[config.mk]
export PLATFORM = asap7
export DESIGN_NAME = dram_port_arbiter_flat
export DESIGN_NICKNAME = d
export VERILOG_FILES = /design/src/rtl/dram_port_arbiter_pkg.sv /design/src/rtl/dram_port_arbiter_if.sv /design/src/rtl/dram_port_arbiter_rr_picker.sv /design/src/rtl/dram_port_arbiter.sv /design/src/flat_wrapper.sv
export SDC_FILE = /design/constraint.sdc
export NUM_CORES = 1
export LEC_CHECK = 0
export BUFFER_PORTS_ARGS = -buffer_cell BUFx2_ASAP7_75t_R
export CORE_MARGIN = 2
export CORE_UTILIZATION = 40
export CORNER = BC
export CTS_BUF_LIST = BUFx8_ASAP7_75t_R
export DETAILED_ROUTE_END_ITERATION = 12
export GPL_TIMING_DRIVEN = 0
export PLACE_DENSITY = 0.8
export SLEW_MARGIN = 20
export SYNTH_ARGS = -nofsm -noshare
export SYNTH_HDL_FRONTEND = slang
export SYNTH_SLANG_ARGS = --single-unit
[constraint.sdc]
# times in ps, capacitances in fF
create_clock -name clock -period 311 [get_ports clock]
set_clock_uncertainty 20 [all_clocks]
set_input_delay 15.55 -clock clock [delete_from_list [all_inputs] [get_ports clock]]
set_output_delay 15.55 -clock clock [all_outputs]
set_load 3 [all_outputs]
[src/rtl/dram_port_arbiter_pkg.sv]
// Shared types and default parameters for the DRAM port arbiter.
package dram_arb_pkg;

  localparam int NUM_REQ = 4;
  localparam int ADDR_W  = 32;
  localparam int DATA_W  = 32;
  localparam int TIMEOUT = 1024;

  typedef enum logic [1:0] {
    IDLE,
    ISSUE,
    WAIT
  } state_e;

  typedef enum logic {
    OP_READ,
    OP_WRITE
  } op_e;

endpackage

[src/rtl/dram_port_arbiter_if.sv]
// Requester-side and DRAM-master-side buses of the arbiter.
interface dram_req_if #(
  parameter int NUM_REQ = dram_arb_pkg::NUM_REQ,
  parameter int ADDR_W  = dram_arb_pkg::ADDR_W,
  parameter int DATA_W  = dram_arb_pkg::DATA_W
);
  logic [NUM_REQ-1:0]             req_read;
  logic [NUM_REQ-1:0]             req_write;
  logic [NUM_REQ-1:0][ADDR_W-1:0] req_address;
  logic [NUM_REQ-1:0][DATA_W-1:0] req_writedata;
  logic [DATA_W-1:0]              req_readdata;
  logic [NUM_REQ-1:0]             req_dataready;
  logic [NUM_REQ-1:0]             req_writedone;

  // Requesters drive requests; the arbiter answers with completions.
  modport master (
    output req_read, req_write, req_address, req_writedata,
    input  req_readdata, req_dataready, req_writedone
  );
  modport slave (
    input  req_read, req_write, req_address, req_writedata,
    output req_readdata, req_dataready, req_writedone
  );
endinterface

interface dram_mem_if #(
  parameter int ADDR_W = dram_arb_pkg::ADDR_W,
  parameter int DATA_W = dram_arb_pkg::DATA_W
);
  logic              m_read;
  logic              m_write;
  logic [ADDR_W-1:0] m_address;
  logic [DATA_W-1:0] m_writedata;
  logic [DATA_W-1:0] m_readdata;
  logic              m_dataready;
  logic              m_writedone;

  // The arbiter is the master of this bus; DRAM_master is the slave.
  modport master (
    output m_read, m_write, m_address, m_writedata,
    input  m_readdata, m_dataready, m_writedone
  );
  modport slave (
    input  m_read, m_write, m_address, m_writedata,
    output m_readdata, m_dataready, m_writedone
  );
endinterface

[src/rtl/dram_port_arbiter_rr_picker.sv]
// Combinational round-robin pick: first set request at or after rr_ptr_i, wrapping.
module rr_picker #(
  parameter  int NUM_REQ = 4,
  localparam int IDX_W   = $clog2(NUM_REQ)
) (
  input  logic [NUM_REQ-1:0] req_i,
  input  logic [IDX_W-1:0]   rr_ptr_i,
  output logic               valid_o,
  output logic [IDX_W-1:0]   idx_o
);

  int               cand;
  logic [IDX_W-1:0] cand_idx;

  always_comb begin
    // NOTE: every output and temporary gets a default first so no path leaves
    // a value unassigned; otherwise a latch is inferred.
    valid_o  = 1'b0;
    idx_o    = '0;
    cand     = 0;
    cand_idx = '0;
    for (int off = 0; off < NUM_REQ; off++) begin
      cand = int'(rr_ptr_i) + off;
      if (cand >= NUM_REQ) cand = cand - NUM_REQ;
      cand_idx = IDX_W'(cand);
      if (!valid_o && req_i[cand_idx]) begin
        valid_o = 1'b1;
        idx_o   = cand_idx;
      end
    end
  end

endmodule

[src/rtl/dram_port_arbiter.sv]
// Round-robin arbiter sharing one DRAM master port among NUM_REQ requesters,
// one transaction at a time, with a sticky watchdog on missing completions.
module dram_port_arbiter #(
  parameter  int NUM_REQ = dram_arb_pkg::NUM_REQ,
  parameter  int ADDR_W  = dram_arb_pkg::ADDR_W,
  parameter  int DATA_W  = dram_arb_pkg::DATA_W,
  parameter  int TIMEOUT = dram_arb_pkg::TIMEOUT,
  localparam int IDX_W   = $clog2(NUM_REQ),
  localparam int CNT_W   = $clog2(TIMEOUT)
) (
  input  logic             clock,
  input  logic             reset,
  dram_req_if.slave        req,
  dram_mem_if.master       mem,
  output logic             busy,
  output logic             timeout_err,
  output logic [IDX_W-1:0] grant_id
);
  import dram_arb_pkg::*;

  state_e            state_q;
  op_e               op_q;
  logic [IDX_W-1:0]  grant_q;
  logic [IDX_W-1:0]  rr_ptr_q;
  logic [CNT_W-1:0]  wd_cnt_q;
  logic              m_read_q;
  logic              m_write_q;
  logic [ADDR_W-1:0] addr_q;
  logic [DATA_W-1:0] wdata_q;
  logic              timeout_q;

  logic [NUM_REQ-1:0] req_vec;
  logic               pick_valid;
  logic [IDX_W-1:0]   pick_idx;

  assign req_vec = req.req_read | req.req_write;

  rr_picker #(.NUM_REQ(NUM_REQ)) u_picker (
    .req_i    (req_vec),
    .rr_ptr_i (rr_ptr_q),
    .valid_o  (pick_valid),
    .idx_o    (pick_idx)
  );

  logic               in_wait;
  logic               rd_done;
  logic               wr_done;
  logic               wd_expire;
  logic [NUM_REQ-1:0] grant_oh;
  logic [IDX_W-1:0]   next_ptr;

  // Completions are forwarded combinationally; reset suppresses them at once.
  assign in_wait   = (state_q == WAIT) && !reset;
  assign rd_done   = in_wait && (op_q == OP_READ)  && mem.m_dataready;
  assign wr_done   = in_wait && (op_q == OP_WRITE) && mem.m_writedone;
  assign wd_expire = in_wait && !rd_done && !wr_done &&
                     (wd_cnt_q == CNT_W'(TIMEOUT - 1));
  assign grant_oh  = NUM_REQ'(1) << grant_q;
  assign next_ptr  = (grant_q == IDX_W'(NUM_REQ - 1)) ? '0 : grant_q + 1'b1;

  always_ff @(posedge clock) begin
    // NOTE: state registers use non-blocking assignments so every update in
    // this block sees the pre-edge values, independent of statement order.
    if (reset) begin
      state_q   <= IDLE;
      op_q      <= OP_READ;
      grant_q   <= '0;
      rr_ptr_q  <= '0;
      wd_cnt_q  <= '0;
      m_read_q  <= 1'b0;
      m_write_q <= 1'b0;
      addr_q    <= '0;
      wdata_q   <= '0;
      timeout_q <= 1'b0;
    end else begin
      case (state_q)
        IDLE: begin
          if (pick_valid) begin
            grant_q   <= pick_idx;
            op_q      <= req.req_read[pick_idx] ? OP_READ : OP_WRITE;
            m_read_q  <= req.req_read[pick_idx];
            m_write_q <= !req.req_read[pick_idx];
            addr_q    <= req.req_address[pick_idx];
            wdata_q   <= req.req_writedata[pick_idx];
            state_q   <= ISSUE;
          end
        end
        ISSUE: begin
          m_read_q  <= 1'b0;
          m_write_q <= 1'b0;
          wd_cnt_q  <= '0;
          state_q   <= WAIT;
        end
        WAIT: begin
          if (rd_done || wr_done || wd_expire) begin
            rr_ptr_q <= next_ptr;
            state_q  <= IDLE;
            if (wd_expire) timeout_q <= 1'b1;
          end else begin
            wd_cnt_q <= wd_cnt_q + 1'b1;
          end
        end
        default: state_q <= IDLE;
      endcase
    end
  end

  assign mem.m_read        = m_read_q;
  assign mem.m_write       = m_write_q;
  assign mem.m_address     = addr_q;
  assign mem.m_writedata   = wdata_q;
  assign req.req_dataready = rd_done ? grant_oh : '0;
  assign req.req_writedone = wr_done ? grant_oh : '0;
  assign req.req_readdata  = rd_done ? mem.m_readdata : '0;
  assign busy              = (state_q != IDLE);
  assign timeout_err       = timeout_q;
  assign grant_id          = grant_q;

endmodule

[src/flat_wrapper.sv]
// flat-port wrapper written by rule: the top's interface ports become plain ports
module dram_port_arbiter_flat import dram_arb_pkg::*;
#(
  parameter  int NUM_REQ = dram_arb_pkg::NUM_REQ,
  parameter  int ADDR_W  = dram_arb_pkg::ADDR_W,
  parameter  int DATA_W  = dram_arb_pkg::DATA_W,
  parameter  int TIMEOUT = dram_arb_pkg::TIMEOUT,
  localparam int IDX_W   = $clog2(NUM_REQ),
  localparam int CNT_W   = $clog2(TIMEOUT)
)
  (clock, reset, busy, timeout_err, grant_id, req_req_read, req_req_write, req_req_address, req_req_writedata, req_req_readdata, req_req_dataready, req_req_writedone, mem_m_read, mem_m_write, mem_m_address, mem_m_writedata, mem_m_readdata, mem_m_dataready, mem_m_writedone);
  dram_req_if #(.NUM_REQ(NUM_REQ), .ADDR_W(ADDR_W), .DATA_W(DATA_W)) req_i ();
  dram_mem_if #(.ADDR_W(ADDR_W), .DATA_W(DATA_W)) mem_i ();
  input  logic clock;
  input  logic reset;
  output logic busy;
  output logic timeout_err;
  output logic [IDX_W-1:0] grant_id;
  input wire logic [$bits(req_i.req_read)-1:0] req_req_read;
  input wire logic [$bits(req_i.req_write)-1:0] req_req_write;
  input wire logic [$bits(req_i.req_address)-1:0] req_req_address;
  input wire logic [$bits(req_i.req_writedata)-1:0] req_req_writedata;
  output wire logic [$bits(req_i.req_readdata)-1:0] req_req_readdata;
  output wire logic [$bits(req_i.req_dataready)-1:0] req_req_dataready;
  output wire logic [$bits(req_i.req_writedone)-1:0] req_req_writedone;
  output wire logic [$bits(mem_i.m_read)-1:0] mem_m_read;
  output wire logic [$bits(mem_i.m_write)-1:0] mem_m_write;
  output wire logic [$bits(mem_i.m_address)-1:0] mem_m_address;
  output wire logic [$bits(mem_i.m_writedata)-1:0] mem_m_writedata;
  input wire logic [$bits(mem_i.m_readdata)-1:0] mem_m_readdata;
  input wire logic [$bits(mem_i.m_dataready)-1:0] mem_m_dataready;
  input wire logic [$bits(mem_i.m_writedone)-1:0] mem_m_writedone;
  assign req_i.req_read = req_req_read;
  assign req_i.req_write = req_req_write;
  assign req_i.req_address = req_req_address;
  assign req_i.req_writedata = req_req_writedata;
  assign req_req_readdata = req_i.req_readdata;
  assign req_req_dataready = req_i.req_dataready;
  assign req_req_writedone = req_i.req_writedone;
  assign mem_m_read = mem_i.m_read;
  assign mem_m_write = mem_i.m_write;
  assign mem_m_address = mem_i.m_address;
  assign mem_m_writedata = mem_i.m_writedata;
  assign mem_i.m_readdata = mem_m_readdata;
  assign mem_i.m_dataready = mem_m_dataready;
  assign mem_i.m_writedone = mem_m_writedone;
  dram_port_arbiter #(.NUM_REQ(NUM_REQ), .ADDR_W(ADDR_W), .DATA_W(DATA_W), .TIMEOUT(TIMEOUT)) u_core (.clock(clock), .reset(reset), .req(req_i), .mem(mem_i), .busy(busy), .timeout_err(timeout_err), .grant_id(grant_id));
endmodule
; ---- Word-level counts from Yosys, hierarchy flattened
; Index checks and enable logic that the tools add are counted.
[totals]
in_bits = 300
out_inout_bits = 110
elab_cells = 108
ff_bits = 84
[op_classes]
n_mux = 40
n_lt_le_gt_ge = 9
n_bitwise = 2
n_reduce_logical = 30
shifts = 1
n_addsub = 9
eq_ne = 7
[op_table]
columns = operator, n
row1 = $bmux W32 S2, 2
row2 = $mux W32, 3
row3 = $mux W2, 11
row4 = $pmux W10 S2, 1
row5 = $lt A2 B3 Y1 const B, 5
row6 = $mux W1, 12
row7 = $logic_and A1 B1 Y1, 11
row8 = $add A10 B1 Y10 const B, 1
row9 = $bmux W1 S2, 5
row10 = $eq A10 B10 Y1 const B, 1
row11 = $mux W10, 1
row12 = $reduce_and A2 Y1, 5
row13 = $ge A3 B3 Y1 const B, 3
row14 = $mux W4, 2
row15 = $sub A2 B1 Y2 const B, 4
row16 = $logic_not A1 Y1, 7
row17 = $add A2 B2 Y3 const B, 2
row18 = $pmux W2 S3, 1
row19 = $reduce_bool A2 Y1, 3
row20 = $eq A2 B2 Y1 const B, 2
row21 = $ne A2 B2 Y1 const B, 2
row22 = $or A4 B4 Y4, 1
row23 = $pmux W1 S2, 2
row24 = $shl A1 B2 Y4 const A, 1
row25 = other kinds (9), 10

; ---- Depth between registers and ports, before layout
; Gate-level depths: netlist (run 1).
[depth]
depth_word = 19
ltp_mapped = 8
depth_no_buf = 6

; ---- By module
; From an unflattened synthesis (run 1), not the netlist that was laid out.
[hier_totals]
cells_unflattened = 890
hier_area_um2 = 93.822
[by_module_without_submodules]
columns = module, cells_per_inst, area_each_um2, instances
row1 = dram_port_arbiter, 875, 92.423, 1
row2 = rr_picker, 15, 1.400, 1

; ---- Worst setup path after synthesis (run 1)
; Ideal clock, no wire load.
[synth_path]
kind = reg2reg
from = register u_core.wd_cnt_q[3]
to = register u_core.wd_cnt_q[8]
path_slack_ps = 56.6
synth_period_minus_slack_ps = 254.4
path_stages_with_launch = 7
arrival_time_ps = 224.1
setup_time_ps = 10.2
path_buffers = 0
path_cell_list = DFFHQNx1 > OR5x2 > OR4x2 > OR5x1 > AND2x4 > AO21x1 > OA211x2
[synth_via]
elab_chain_len = 5
elab_cells_between_ends = 8
[synth_rtl]
columns = item, line
row1 = start: declaration, dram_port_arbiter.sv:25  ; logic [CNT_W-1:0] wd_cnt_q;
row2 = start signal: assignment, dram_port_arbiter.sv:100  ; wd_cnt_q <= wd_cnt_q + 1'b1;
row3 = branches (longest 5 deep; another with $add A10 B1 Y10), -
; Several ways; the timed one is not identified. The select of a mux whose other input is x is not followed.
; A chain may end at the register's enable or synchronous reset.

; ---- Worst setup path in the final report (run 1)
[layout_path]
from = register u_core.rr_ptr_q[0]
to = register u_core.wdata_q[3] (netlist: u_core.mem.m_writedata[3])
[layout_via]
elab_chain_len = 16
elab_cells_between_ends = 40
[layout_rtl]
columns = item, line
row1 = start: declaration, dram_port_arbiter.sv:24  ; logic [IDX_W-1:0] rr_ptr_q;
row2 = start signal: assignment, dram_port_arbiter.sv:96  ; rr_ptr_q <= next_ptr;
row3 = branches (longest 16 deep; another with $add A2 B1 Y3), -
row4 = end signal: assignment, dram_port_arbiter.sv:84  ; wdata_q <= req.req_writedata[pick_idx];
row5 = end: declaration, dram_port_arbiter.sv:29  ; logic [DATA_W-1:0] wdata_q;
; Several ways; the timed one is not identified. The select of a mux whose other input is x is not followed.

==> results of run 1 <==
## kinds of logic after synthesis
group / synth area share
simple gates: 0.302
flops: 0.287
xor+xnor: 0.00188
compound gates: 0.318
buf+inv: 0.0914
## report_power, final
group / switching [mW] / internal, mW / total (mW)
registers: 0.0170 / 0.482 / 0.499
clock network: 0.155 / 0.153 / 0.308
logic: 0.289 / 0.361 / 0.650
## synthesized netlist by cell type
cell	n	area share
AND2x2	231	0.24
INVx1	89	0.046
DFFHQNx1	84	0.29
OA21x2	75	0.090
AO21x1	71	0.073
AO221x1	64	0.11
BUFx2	50	0.043
AND3x1	13	0.013
OA211x2	11	0.015
NAND2x1	10	0.010
OAI21x1	9	0.012
AO32x1	5	0.0068
OR3x1	5	0.0051
NOR2x1	4	0.0041
OR2x2	4	0.0041
BUFx3	3	0.0031
AND2x4	2	0.0034
AOI211x1	2	0.0041
AOI21x1	2	0.0027
NOR3x1	2	0.0038
OR4x1	2	0.0024
OR4x2	2	0.0027
OR5x1	2	0.0027
AND4x1	1	0.0012
AND5x1	1	0.0014
AO211x2	1	0.0027
AO222x2	1	0.0020
NAND3x1	1	0.0019
NOR2x2	1	0.0017
NOR3x2	1	0.0034
OR2x4	1	0.0014
OR3x2	1	0.0012
OR5x2	1	0.0015
XOR2x2	1	0.0019
## layer usage
layer  global-route usage  share of wire
M2                  0.249           0.29
M3                  0.262           0.44
M4                 0.0623           0.16
M5                 0.0806           0.11
M6                      0        0.00075
M7                      0              0
## worst max-delay path, cell delays in order (launching register included)
cell and delay (ps):
DFFHQNx1 52, OAI21x1 11, OA211x2 32, OA21x2 20, BUFx2 23, BUFx2 30, AND2x2 20, AO21x1 17
BUFx2 15, AO221x1 19, BUFx2 14
## sequential cells by signal, indices dropped and copies added (netlist names)
signal,count
u_core.mem.m_address,32
u_core.wd_cnt_q,10
u_core.grant_id,2
u_core.mem.m_write,1
u_core.mem.m_writedata,32
u_core.state_q,2
u_core.timeout_err,1
u_core.op_q,1
u_core.rr_ptr_q,2
u_core.mem.m_read,1
## path summary, 6_finish.rpt
path / from / end / slack (ps) / cells after the start
worst max-delay path: u_core.rr_ptr_q[0] / u_core.mem.m_writedata[3] / 29 / 10
worst max register to register: u_core.rr_ptr_q[0] / u_core.mem.m_writedata[3] / 29 / 10
worst min-delay path: reset / u_core.wd_cnt_q[9] / 3 / 4
worst min register to register: u_core.wd_cnt_q[7] / u_core.wd_cnt_q[7] / 24 / 1
## final cells by class
class,instances,share of cell area
buffer,53,0.0280
clock buffer,10,0.0126
clock inverter,6,0.00272
inverter,89,0.0279
multi-input combinational,527,0.381
sequential,84,0.176
tap,106,0.0222
timing repair buffer,669,0.350
## cells in the final DEF (no fill, tap or decap), types with 2 or more instances in the layout
cell,netlist,routed
AND2x2,231,231
INVx1,89,91
AND2x4,2,2
INVx2,0,2
BUFx2,50,719
AOI21x1,2,2
BUFx3,3,3
OR3x1,5,5
AO221x1,64,64
AO21x1,71,71
AOI211x1,2,2
NOR3x1,2,2
OA21x2,75,75
OR5x1,2,2
NOR2x1,4,4
OA211x2,11,11
OR4x1,2,2
NAND2x1,10,10
DFFHQNx1,84,84
OR4x2,2,2
OAI21x1,9,9
OR2x2,4,4
AND3x1,13,13
BUFx8,0,10
AO32x1,5,5
## stage by stage
stage                     instances   util
after floorplan                 753      -
after global placement         1267  0.569
after detailed placement       1267  0.569
after CTS                      1541  0.669
after global routing           1544  0.670
final                          1544  0.670
==> flow_summary.json, run 1 <==
{
  "drv_cap": 0,
  "report.power.total_mw": 1.46,
  "dpl-instance-area_um2": 118,
  "run_status": "finished clean",
  "crit_path_max_fanout": 10,
  "worst-slew-pin-transition_ps": 72.6,
  "tritoncts_num_sinks": 84,
  "drc": 0,
  "fillers": 979,
  "route.detailed.wl_per_inst_um": 2.59,
  "detailedRoute.firstPassIterationCount": 4,
  "drt-m2-wl_mm": 1.15,
  "max_slew_margin": 0.773,
  "detailroute.wirelength.m4_um": 642,
  "max_freq_mhz": 3550,
  "worst-endpoint-required_ps": 330,
  "ioPinCount": 410,
  "criticalPathCategory": "register to register",
  "clock_latency_reported_for_the_late_side_of_the_worst_skew_pair_ps": 42,
  "clockRootBuffer": "BUFx8",
  "die_h_um": 18.6,
  "synth_warnings": 1,
  "fp.coreArea_um2": 208,
  "start_util": 0.411,
  "finalWeightedCongestion": 0.598,
  "critical_path.startpoint_type": "register",
  "multiInputGateArea_um2": 53.1,
  "final_layout_size_suffix_gt1_frac": 0.743,
  "cts_htree_levels": 3,
  "post_synth_num_cell_types": 34,
  "die_area_um2": 346,
  "setup-violations-final": 0,
  "vias": 10500,
  "unrepaired_setup_endpoints_after_global_routing": "false",
  "clkTransAtPathRegs_ps": 14,
  "synth.ff_latch_count": 84,
  "cts_setup_buffers": 0,
  "totalNegativeSetupSlack_ps": 0,
  "syn2layout_area_growth_pct": 63.2,
  "synthesis.nets": 1053,
  "grt_start_max_net_pins": 14,
  "first_global_vias": 9924,
  "netlist_area_before_placement_um2": 85.4,
  "postLayoutSetupSlackWorst_ps": 29.3,
  "timing.critical_path.to_type": "register",
  "post_synth.cell_area_avg_um2": 0.113,
  "antennaDiodeCount": 0,
  "floorplan.rows": 53,
  "number_of_design_rule_violations_left_by_the_first_detailed_router_iteration": 232,
  "register_area_um2": 24.5,
  "final_period_minus_worst_setup_slack_ps": 282,
  "total_congestion_overflow": 0,
  "via_density_per_instance": 6.81,
  "grt_usage": 0.133,
  "stdcell_area_um2": 139,
  "routed_wl_mm": 3.99,
  "worst_ir_drop_vdd_mv": 3.69,
  "postRouteAntennaNets": 0,
  "cp_data_arrival_time_ps": 300,
  "postSynthCellCount": 753,
  "cts_repair_resize_count": 0,
  "deepest_clock_path_buffer_count": 2,
  "clock_tree_from_tritoncts": "done",
  "io_buffer_count": 408,
  "numCtsBuffers": 9,
  "hold_path_class": "input pin to register",
  "fin_nets": 1733,
  "yosysSeqAreaShare": 0.287,
  "wl_m3_mm": 1.74,
  "post-place-ws_ps": 47.4,
  "die_w_um": 18.6,
  "timing_max_transition_violations_final": 0,
  "cts_hold_buffers": 258,
  "p_leak_nw": 93.1,
  "dp_hpwl_mm": 3.01,
  "global_route_wire_length_before_repair_mm": 5.69,
  "power_density_nw_per_um2": 10500,
  "share_of_the_cycle_needed_by_the_critical_path_after_routing": 0.906,
  "hold-worst-slack_ps": 2.51,
  "final-hold-violation-count": 0
}
Power figures use the tool's default switching activity.
==> run 2, diff against run 1 <==
--- a/config.mk
+++ b/config.mk
@@ -7,12 +7,12 @@
 export LEC_CHECK = 0
 export BUFFER_PORTS_ARGS = -buffer_cell BUFx2_ASAP7_75t_R
 export CORE_MARGIN = 2
-export CORE_UTILIZATION = 40
+export CORE_UTILIZATION = 47
 export CORNER = BC
 export CTS_BUF_LIST = BUFx8_ASAP7_75t_R
 export DETAILED_ROUTE_END_ITERATION = 12
 export GPL_TIMING_DRIVEN = 0
-export PLACE_DENSITY = 0.8
+export PLACE_DENSITY = 0.91
 export SLEW_MARGIN = 20
 export SYNTH_ARGS = -nofsm -noshare
 export SYNTH_HDL_FRONTEND = slang
==> run 2 against run 1 <==
Effect of this change: worst hold slack worse by 0.90 ps; final area hardly changed; routed wire length rose by 11%; non-clock buffer count stayed put; critical path depth is the same; sequential share of layout area barely moved; first-iteration DRC count is 37% higher; register-to-register slack lost 2 ps; flip-flop and latch count is the same.
==> flow_summary.json, run 2 (synthesis results as in run 1) <==
{
  "run_status": "finished clean",
  "most_frequent_cells_in_the_layout": "719 x BUFx2, 231 x AND2x2, 90 x INVx1",
  "vias": 11100,
  "power.share.switching": 0.330,
  "ioPinCount": 410,
  "timing.critical_path.to_type": "register",
  "die_area_um2": 305,
  "numCtsBuffers": 9,
  "p_leak_nw": 93.2,
  "hold_path_class": "input pin to register",
  "criticalPathCategory": "register to register",
  "power.share.clock": 0.217,
  "drv_cap": 0,
  "floorplan.rows": 49,
  "cts_setup_buffers": 0,
  "comb_power_share": 0.447,
  "worst_ir_drop_vdd_mv": 3.94,
  "cellInternalPower_mw": 0.999,
  "die_h_um": 17.5,
  "power_frac_seq": 0.336,
  "critical_path.startpoint_type": "register",
  "fp.coreArea_um2": 177,
  "postLayoutSetupSlackWorst_ps": 27.0,
  "final_layout_size_suffix_gt1_frac": 0.744,
  "first_global_vias": 10200,
  "route.detailed.wl_per_inst_um": 2.90,
  "fin_nets": 1733,
  "grt_usage": 0.167,
  "clock_tree_from_tritoncts": "done",
  "finalWeightedCongestion": 0.602,
  "post-place-ws_ps": 48.4,
  "detailroute.wirelength.m4_um": 805,
  "setup-violations-final": 0,
  "antennaDiodeCount": 0,
  "timing_max_transition_violations_final": 0,
  "clock_latency_reported_for_the_late_side_of_the_worst_skew_pair_ps": 42,
  "number_of_design_rule_violations_left_by_the_first_detailed_router_iteration": 318,
  "rr_startpoint": "u_core.rr_ptr_q[0]",
  "power_density_nw_per_um2": 10700,
  "final_period_minus_worst_setup_slack_ps": 284,
  "clkTransAtPathRegs_ps": 14,
  "cp_data_arrival_time_ps": 303,
  "via_density_per_instance": 7.22,
  "cts_repair_resize_count": 0,
  "timing.hold.worst_path_depth": 4,
  "deepest_clock_path_buffer_count": 2,
  "worst-endpoint-required_ps": 330,
  "worst-slew-pin-transition_ps": 74.1,
  "final-hold-violation-count": 0,
  "stdcell_area_um2": 139,
  "grt_start_max_net_pins": 15,
  "io_buffer_count": 408,
  "dp_hpwl_mm": 3.00,
  "start_util": 0.482,
  "totalNegativeSetupSlack_ps": 0,
  "share_of_the_cycle_needed_by_the_critical_path_after_routing": 0.913,
  "crit_path_max_fanout": 10,
  "report.power.total_mw": 1.49,
  "postRouteAntennaNets": 0,
  "tritoncts_num_sinks": 84,
  "syn2layout_area_growth_pct": 63.1,
  "wl_m3_mm": 1.97,
  "unrepaired_setup_endpoints_after_global_routing": "false",
  "max_freq_mhz": 3520,
  "die_w_um": 17.5,
  "drt-m2-wl_mm": 1.16,
  "dpl-instance-area_um2": 118,
  "detailedRoute.firstPassIterationCount": 4,
  "min_delay_worst_endpoint": "u_core.wd_cnt_q[9]",
  "placed_instance_count": 1259,
  "critical_path.reg2reg.endpoint": "u_core.mem.m_address[10]",
  "leading_cell_type_in_the_layout_fill_and_taps_excluded": "BUFx2",
  "max_slew_margin": 0.769,
  "global_route_wire_length_before_repair_mm": 6.20,
  "drc": 0,
  "timing.hold.worst.start": "reset",
  "netSwitchingPower_mw": 0.493,
  "clockRootBuffer": "BUFx8",
  "routed_wl_mm": 4.45,
  "cts_htree_levels": 3,
  "layout.cells.non_filler": 1536,
  "reg2reg_slack_ps": 27,
  "worst_r2r_path_depth": 10,
  "total_congestion_overflow": 0
}
run 2: cell count changes in the layout (fill, tap and decap cells not counted):
| cell | change |
|---|---|
| INVx4 | +3 |
| INVx2 | -1 |
| INVx3 | -1 |
| INVx1 | -1 |
| INVx5 | -1 |
| INVx6 | +1 |
run 2: critical path, cell delays in order, from the launching register on:
cell	delay [ps]
DFFHQNx1	52
OAI21x1	11
OA211x2	32
OA21x2	21
BUFx2	23
BUFx2	28
AND2x2	19
AO21x1	16
BUFx2	15
AO221x1	22
BUFx2	16
run 2: through the flow:
| step | hold slack, ps | util |
|---|---|---|
| 2_1_floorplan | 13.7 | - |
| 3_3_place_gp | 18.9 | 0.666 |
| 3_5_place_dp | 19.2 | 0.666 |
| 4_1_cts | -8.17 | 0.785 |
| 5_1_grt | 0.345 | 0.786 |
| 6_report | 1.61 | 0.786 |
run 2: worst max path at each step:
stage,from,endpoint,slack (ps),cells after the start
after floorplan,u_core.wd_cnt_q[3],u_core.wd_cnt_q[8],57,6
after global placement,u_core.wd_cnt_q[3],u_core.wd_cnt_q[8],49,6
after detailed placement,u_core.wd_cnt_q[3],u_core.wd_cnt_q[8],48,6
after CTS,u_core.rr_ptr_q[0],u_core.mem.m_address[23],35,10
after global routing,u_core.rr_ptr_q[0],u_core.mem.m_address[10],24,10
final,u_core.rr_ptr_q[0],u_core.mem.m_address[10],27,10
run 2: power groups by stage:
| stage | Clock (mW) | Combinational (mW) | Sequential, mW |
|---|---|---|---|
| global placement | 0 | 0.518 | 0.511 |
| global route | 0.332 | 0.680 | 0.503 |
| detailed placement | 0 | 0.522 | 0.512 |
| floorplan | 0 | 0.338 | 0.510 |
| finish | 0.324 | 0.666 | 0.502 |
| CTS | 0.318 | 0.637 | 0.499 |
run 2: repair_timing:
action / 4_1_cts / 5_1_grt
endpoints found under the hold margin: 72 / 3
endpoints found under the setup margin: 0 / 0
hold buffers: 258 / 3
run 2: metal layers:
layer | GRT usage | up-vias | share of wire
M3 | 0.329 | 1401 | 0.44
M4 | 0.0941 | 377 | 0.18
M6 | 0 | 0 | 0.00090
M7 | 0 | - | 0
M1 | - | 3920 | -
M2 | 0.291 | 5374 | 0.26
M5 | 0.106 | 12 | 0.11
run 2: area by class of cell:
cell class / instances / area [um^2]
multi-input combinational: 527 / 53.1
inverter: 89 / 3.89
timing repair buffer: 669 / 48.8
fill: 674 / 38.0
clock buffer: 10 / 1.75
sequential: 84 / 24.5
clock inverter: 6 / 0.481
tap: 98 / 2.86
buffer: 53 / 3.91
==> run 3, diff against run 2 <==
--- a/config.mk
+++ b/config.mk
@@ -12,7 +12,7 @@
 export CTS_BUF_LIST = BUFx8_ASAP7_75t_R
 export DETAILED_ROUTE_END_ITERATION = 12
 export GPL_TIMING_DRIVEN = 0
-export PLACE_DENSITY = 0.91
+export PLACE_DENSITY = 0.85
 export SLEW_MARGIN = 20
 export SYNTH_ARGS = -nofsm -noshare
 export SYNTH_HDL_FRONTEND = slang
==> run 3 against run 2 <==
Effect of this change: utilization is essentially flat; combinational power is 2% lower; setup slack better by 5.2 ps; critical path depth did not move; global-route usage shrank 1.3 points; flip-flop and latch count did not move; largest cell class unchanged; highest routed layer unchanged.
==> flow_summary.json, run 3 (synthesis results as in run 1) <==
{
  "worst-slew-pin-transition_ps": 74.5,
  "global_route_wire_length_before_repair_mm": 5.77,
  "cts_setup_buffers": 0,
  "leading_cell_type_in_the_layout_fill_and_taps_excluded": "BUFx2",
  "crit_family": "compound AO/OA/AOI/OAI gates",
  "p_leak_nw": 93.2,
  "tritoncts_num_sinks": 84,
  "die_w_um": 17.5,
  "clockRootBuffer": "BUFx8",
  "timing.critical_path.to_type": "register",
  "die_area_um2": 305,
  "hold_path_class": "input pin to register",
  "drc": 0,
  "cp.buffers_inverters": 4,
  "totalNegativeSetupSlack_ps": 0,
  "floorplan.rows": 49,
  "worst-endpoint-required_ps": 330,
  "vias": 10600,
  "max_freq_mhz": 3590,
  "post-place-ws_ps": 46.9,
  "routed_wl_mm": 4.04,
  "grt_start_max_net_pins": 15,
  "first_global_vias": 9793,
  "number_of_design_rule_violations_left_by_the_first_detailed_router_iteration": 226,
  "timing.critical_path.slowest_stage_cell": "DFFHQNx1",
  "run_status": "finished clean",
  "ioPinCount": 410,
  "grt_usage": 0.154,
  "criticalPathCategory": "register to register",
  "fp.coreArea_um2": 177,
  "clkTransAtPathRegs_ps": 13,
  "crit_path_max_fanout": 10,
  "syn2layout_area_growth_pct": 63.0,
  "setup-violations-final": 0,
  "dp_hpwl_mm": 2.95,
  "unrepaired_setup_endpoints_after_global_routing": "false",
  "power_density_nw_per_um2": 10600,
  "postRouteAntennaNets": 0,
  "most_frequent_cells_in_the_layout": "718 x BUFx2, 231 x AND2x2, 89 x INVx1",
  "final-hold-violation-count": 0,
  "numCtsBuffers": 9,
  "max_slew_margin": 0.767,
  "total_congestion_overflow": 0,
  "postLayoutSetupSlackWorst_ps": 32.2,
  "cp_cell_sequence": "OAI21x1 > OA211x2 > OA21x2 > BUFx2 > BUFx2 > AND2x2 > AO21x1 > BUFx2 > AO221x1 > BUFx2",
  "io_buffer_count": 408,
  "route.detailed.wl_per_inst_um": 2.63,
  "final_layout_size_suffix_gt1_frac": 0.745,
  "clock_tree_from_tritoncts": "done",
  "most_frequent_cell_on_the_critical_path": "BUFx2",
  "via_density_per_instance": 6.88,
  "fin_nets": 1732,
  "share_of_the_cycle_needed_by_the_critical_path_after_routing": 0.897,
  "die_h_um": 17.5,
  "critical-path-max-stage-delay_ps": 51,
  "detailedRoute.firstPassIterationCount": 6,
  "cts_hold_buffers": 259,
  "critical_path.startpoint_type": "register",
  "drv_cap": 0,
  "start_util": 0.482,
  "clock_latency_reported_for_the_late_side_of_the_worst_skew_pair_ps": 42,
  "cp_data_arrival_time_ps": 298,
  "timing_max_transition_violations_final": 0,
  "cts_repair_resize_count": 0,
  "finalWeightedCongestion": 0.608,
  "antennaDiodeCount": 0,
  "deepest_clock_path_buffer_count": 2,
  "cts_htree_levels": 3,
  "report.power.total_mw": 1.47,
  "final_period_minus_worst_setup_slack_ps": 279,
  "worst_ir_drop_vdd_mv": 4.77
}
## run 3: report_power, final
part | switching [mW] | internal [mW] | total (mW) | leakage, nW
Sequential | 0.0174 | 0.482 | 0.499 | 13.6
Combinational | 0.290 | 0.360 | 0.650 | 77.7
Clock | 0.163 | 0.156 | 0.319 | 1.85
## run 3: path summary, 6_finish.rpt
kind / start / endpoint / slack, ps / depth (start not counted)
max: u_core.rr_ptr_q[0] / u_core.mem.m_address[21] / 32 / 10
min: req_req_read[0] / u_core.mem.m_read / 0.7 / 4
max reg2reg: u_core.rr_ptr_q[0] / u_core.mem.m_address[21] / 32 / 10
min reg2reg: u_core.wd_cnt_q[7] / u_core.wd_cnt_q[7] / 25 / 1
## run 3: layout make-up
class / count / area [um^2]
Multi-Input combinational cell: 527 / 53.1
Timing Repair Buffer: 668 / 48.7
Fill cell: 811 / 38.0
Sequential cell: 84 / 24.5
Buffer: 53 / 3.91
Inverter: 89 / 3.89
Tap cell: 98 / 2.86
Clock buffer: 10 / 1.75
Clock inverter: 6 / 0.467
## run 3: metrics by stage
step           std cells  hold WS [ps]  utilization  cell area (um^2)
3_5_place_dp        1259          18.2        0.666               118
6_report            1535         0.661        0.785               139
5_1_grt             1535         0.774        0.785               139
4_1_cts             1534         -6.79        0.785               139
2_1_floorplan        753          13.7            -              85.4
3_3_place_gp        1259          18.2        0.666               118
## run 3: per-layer routing
metal | wire [um] | GRT usage | part of all wire
M2 | 1140 | 0.282 | 0.28
M3 | 1760 | 0.296 | 0.44
M4 | 662 | 0.0808 | 0.16
M5 | 471 | 0.100 | 0.12
M6 | 5 | 0.00162 | 0.0012
M7 | 0 | 0 | 0
## run 3: worst reg2reg max path, stage by stage (launching register included)
cell and delay (ps):
DFFHQNx1 51, OAI21x1 12, OA211x2 32, OA21x2 21, BUFx2 25, BUFx2 30, AND2x2 21, AO21x1 17
BUFx2 14, AO221x1 19, BUFx2 14
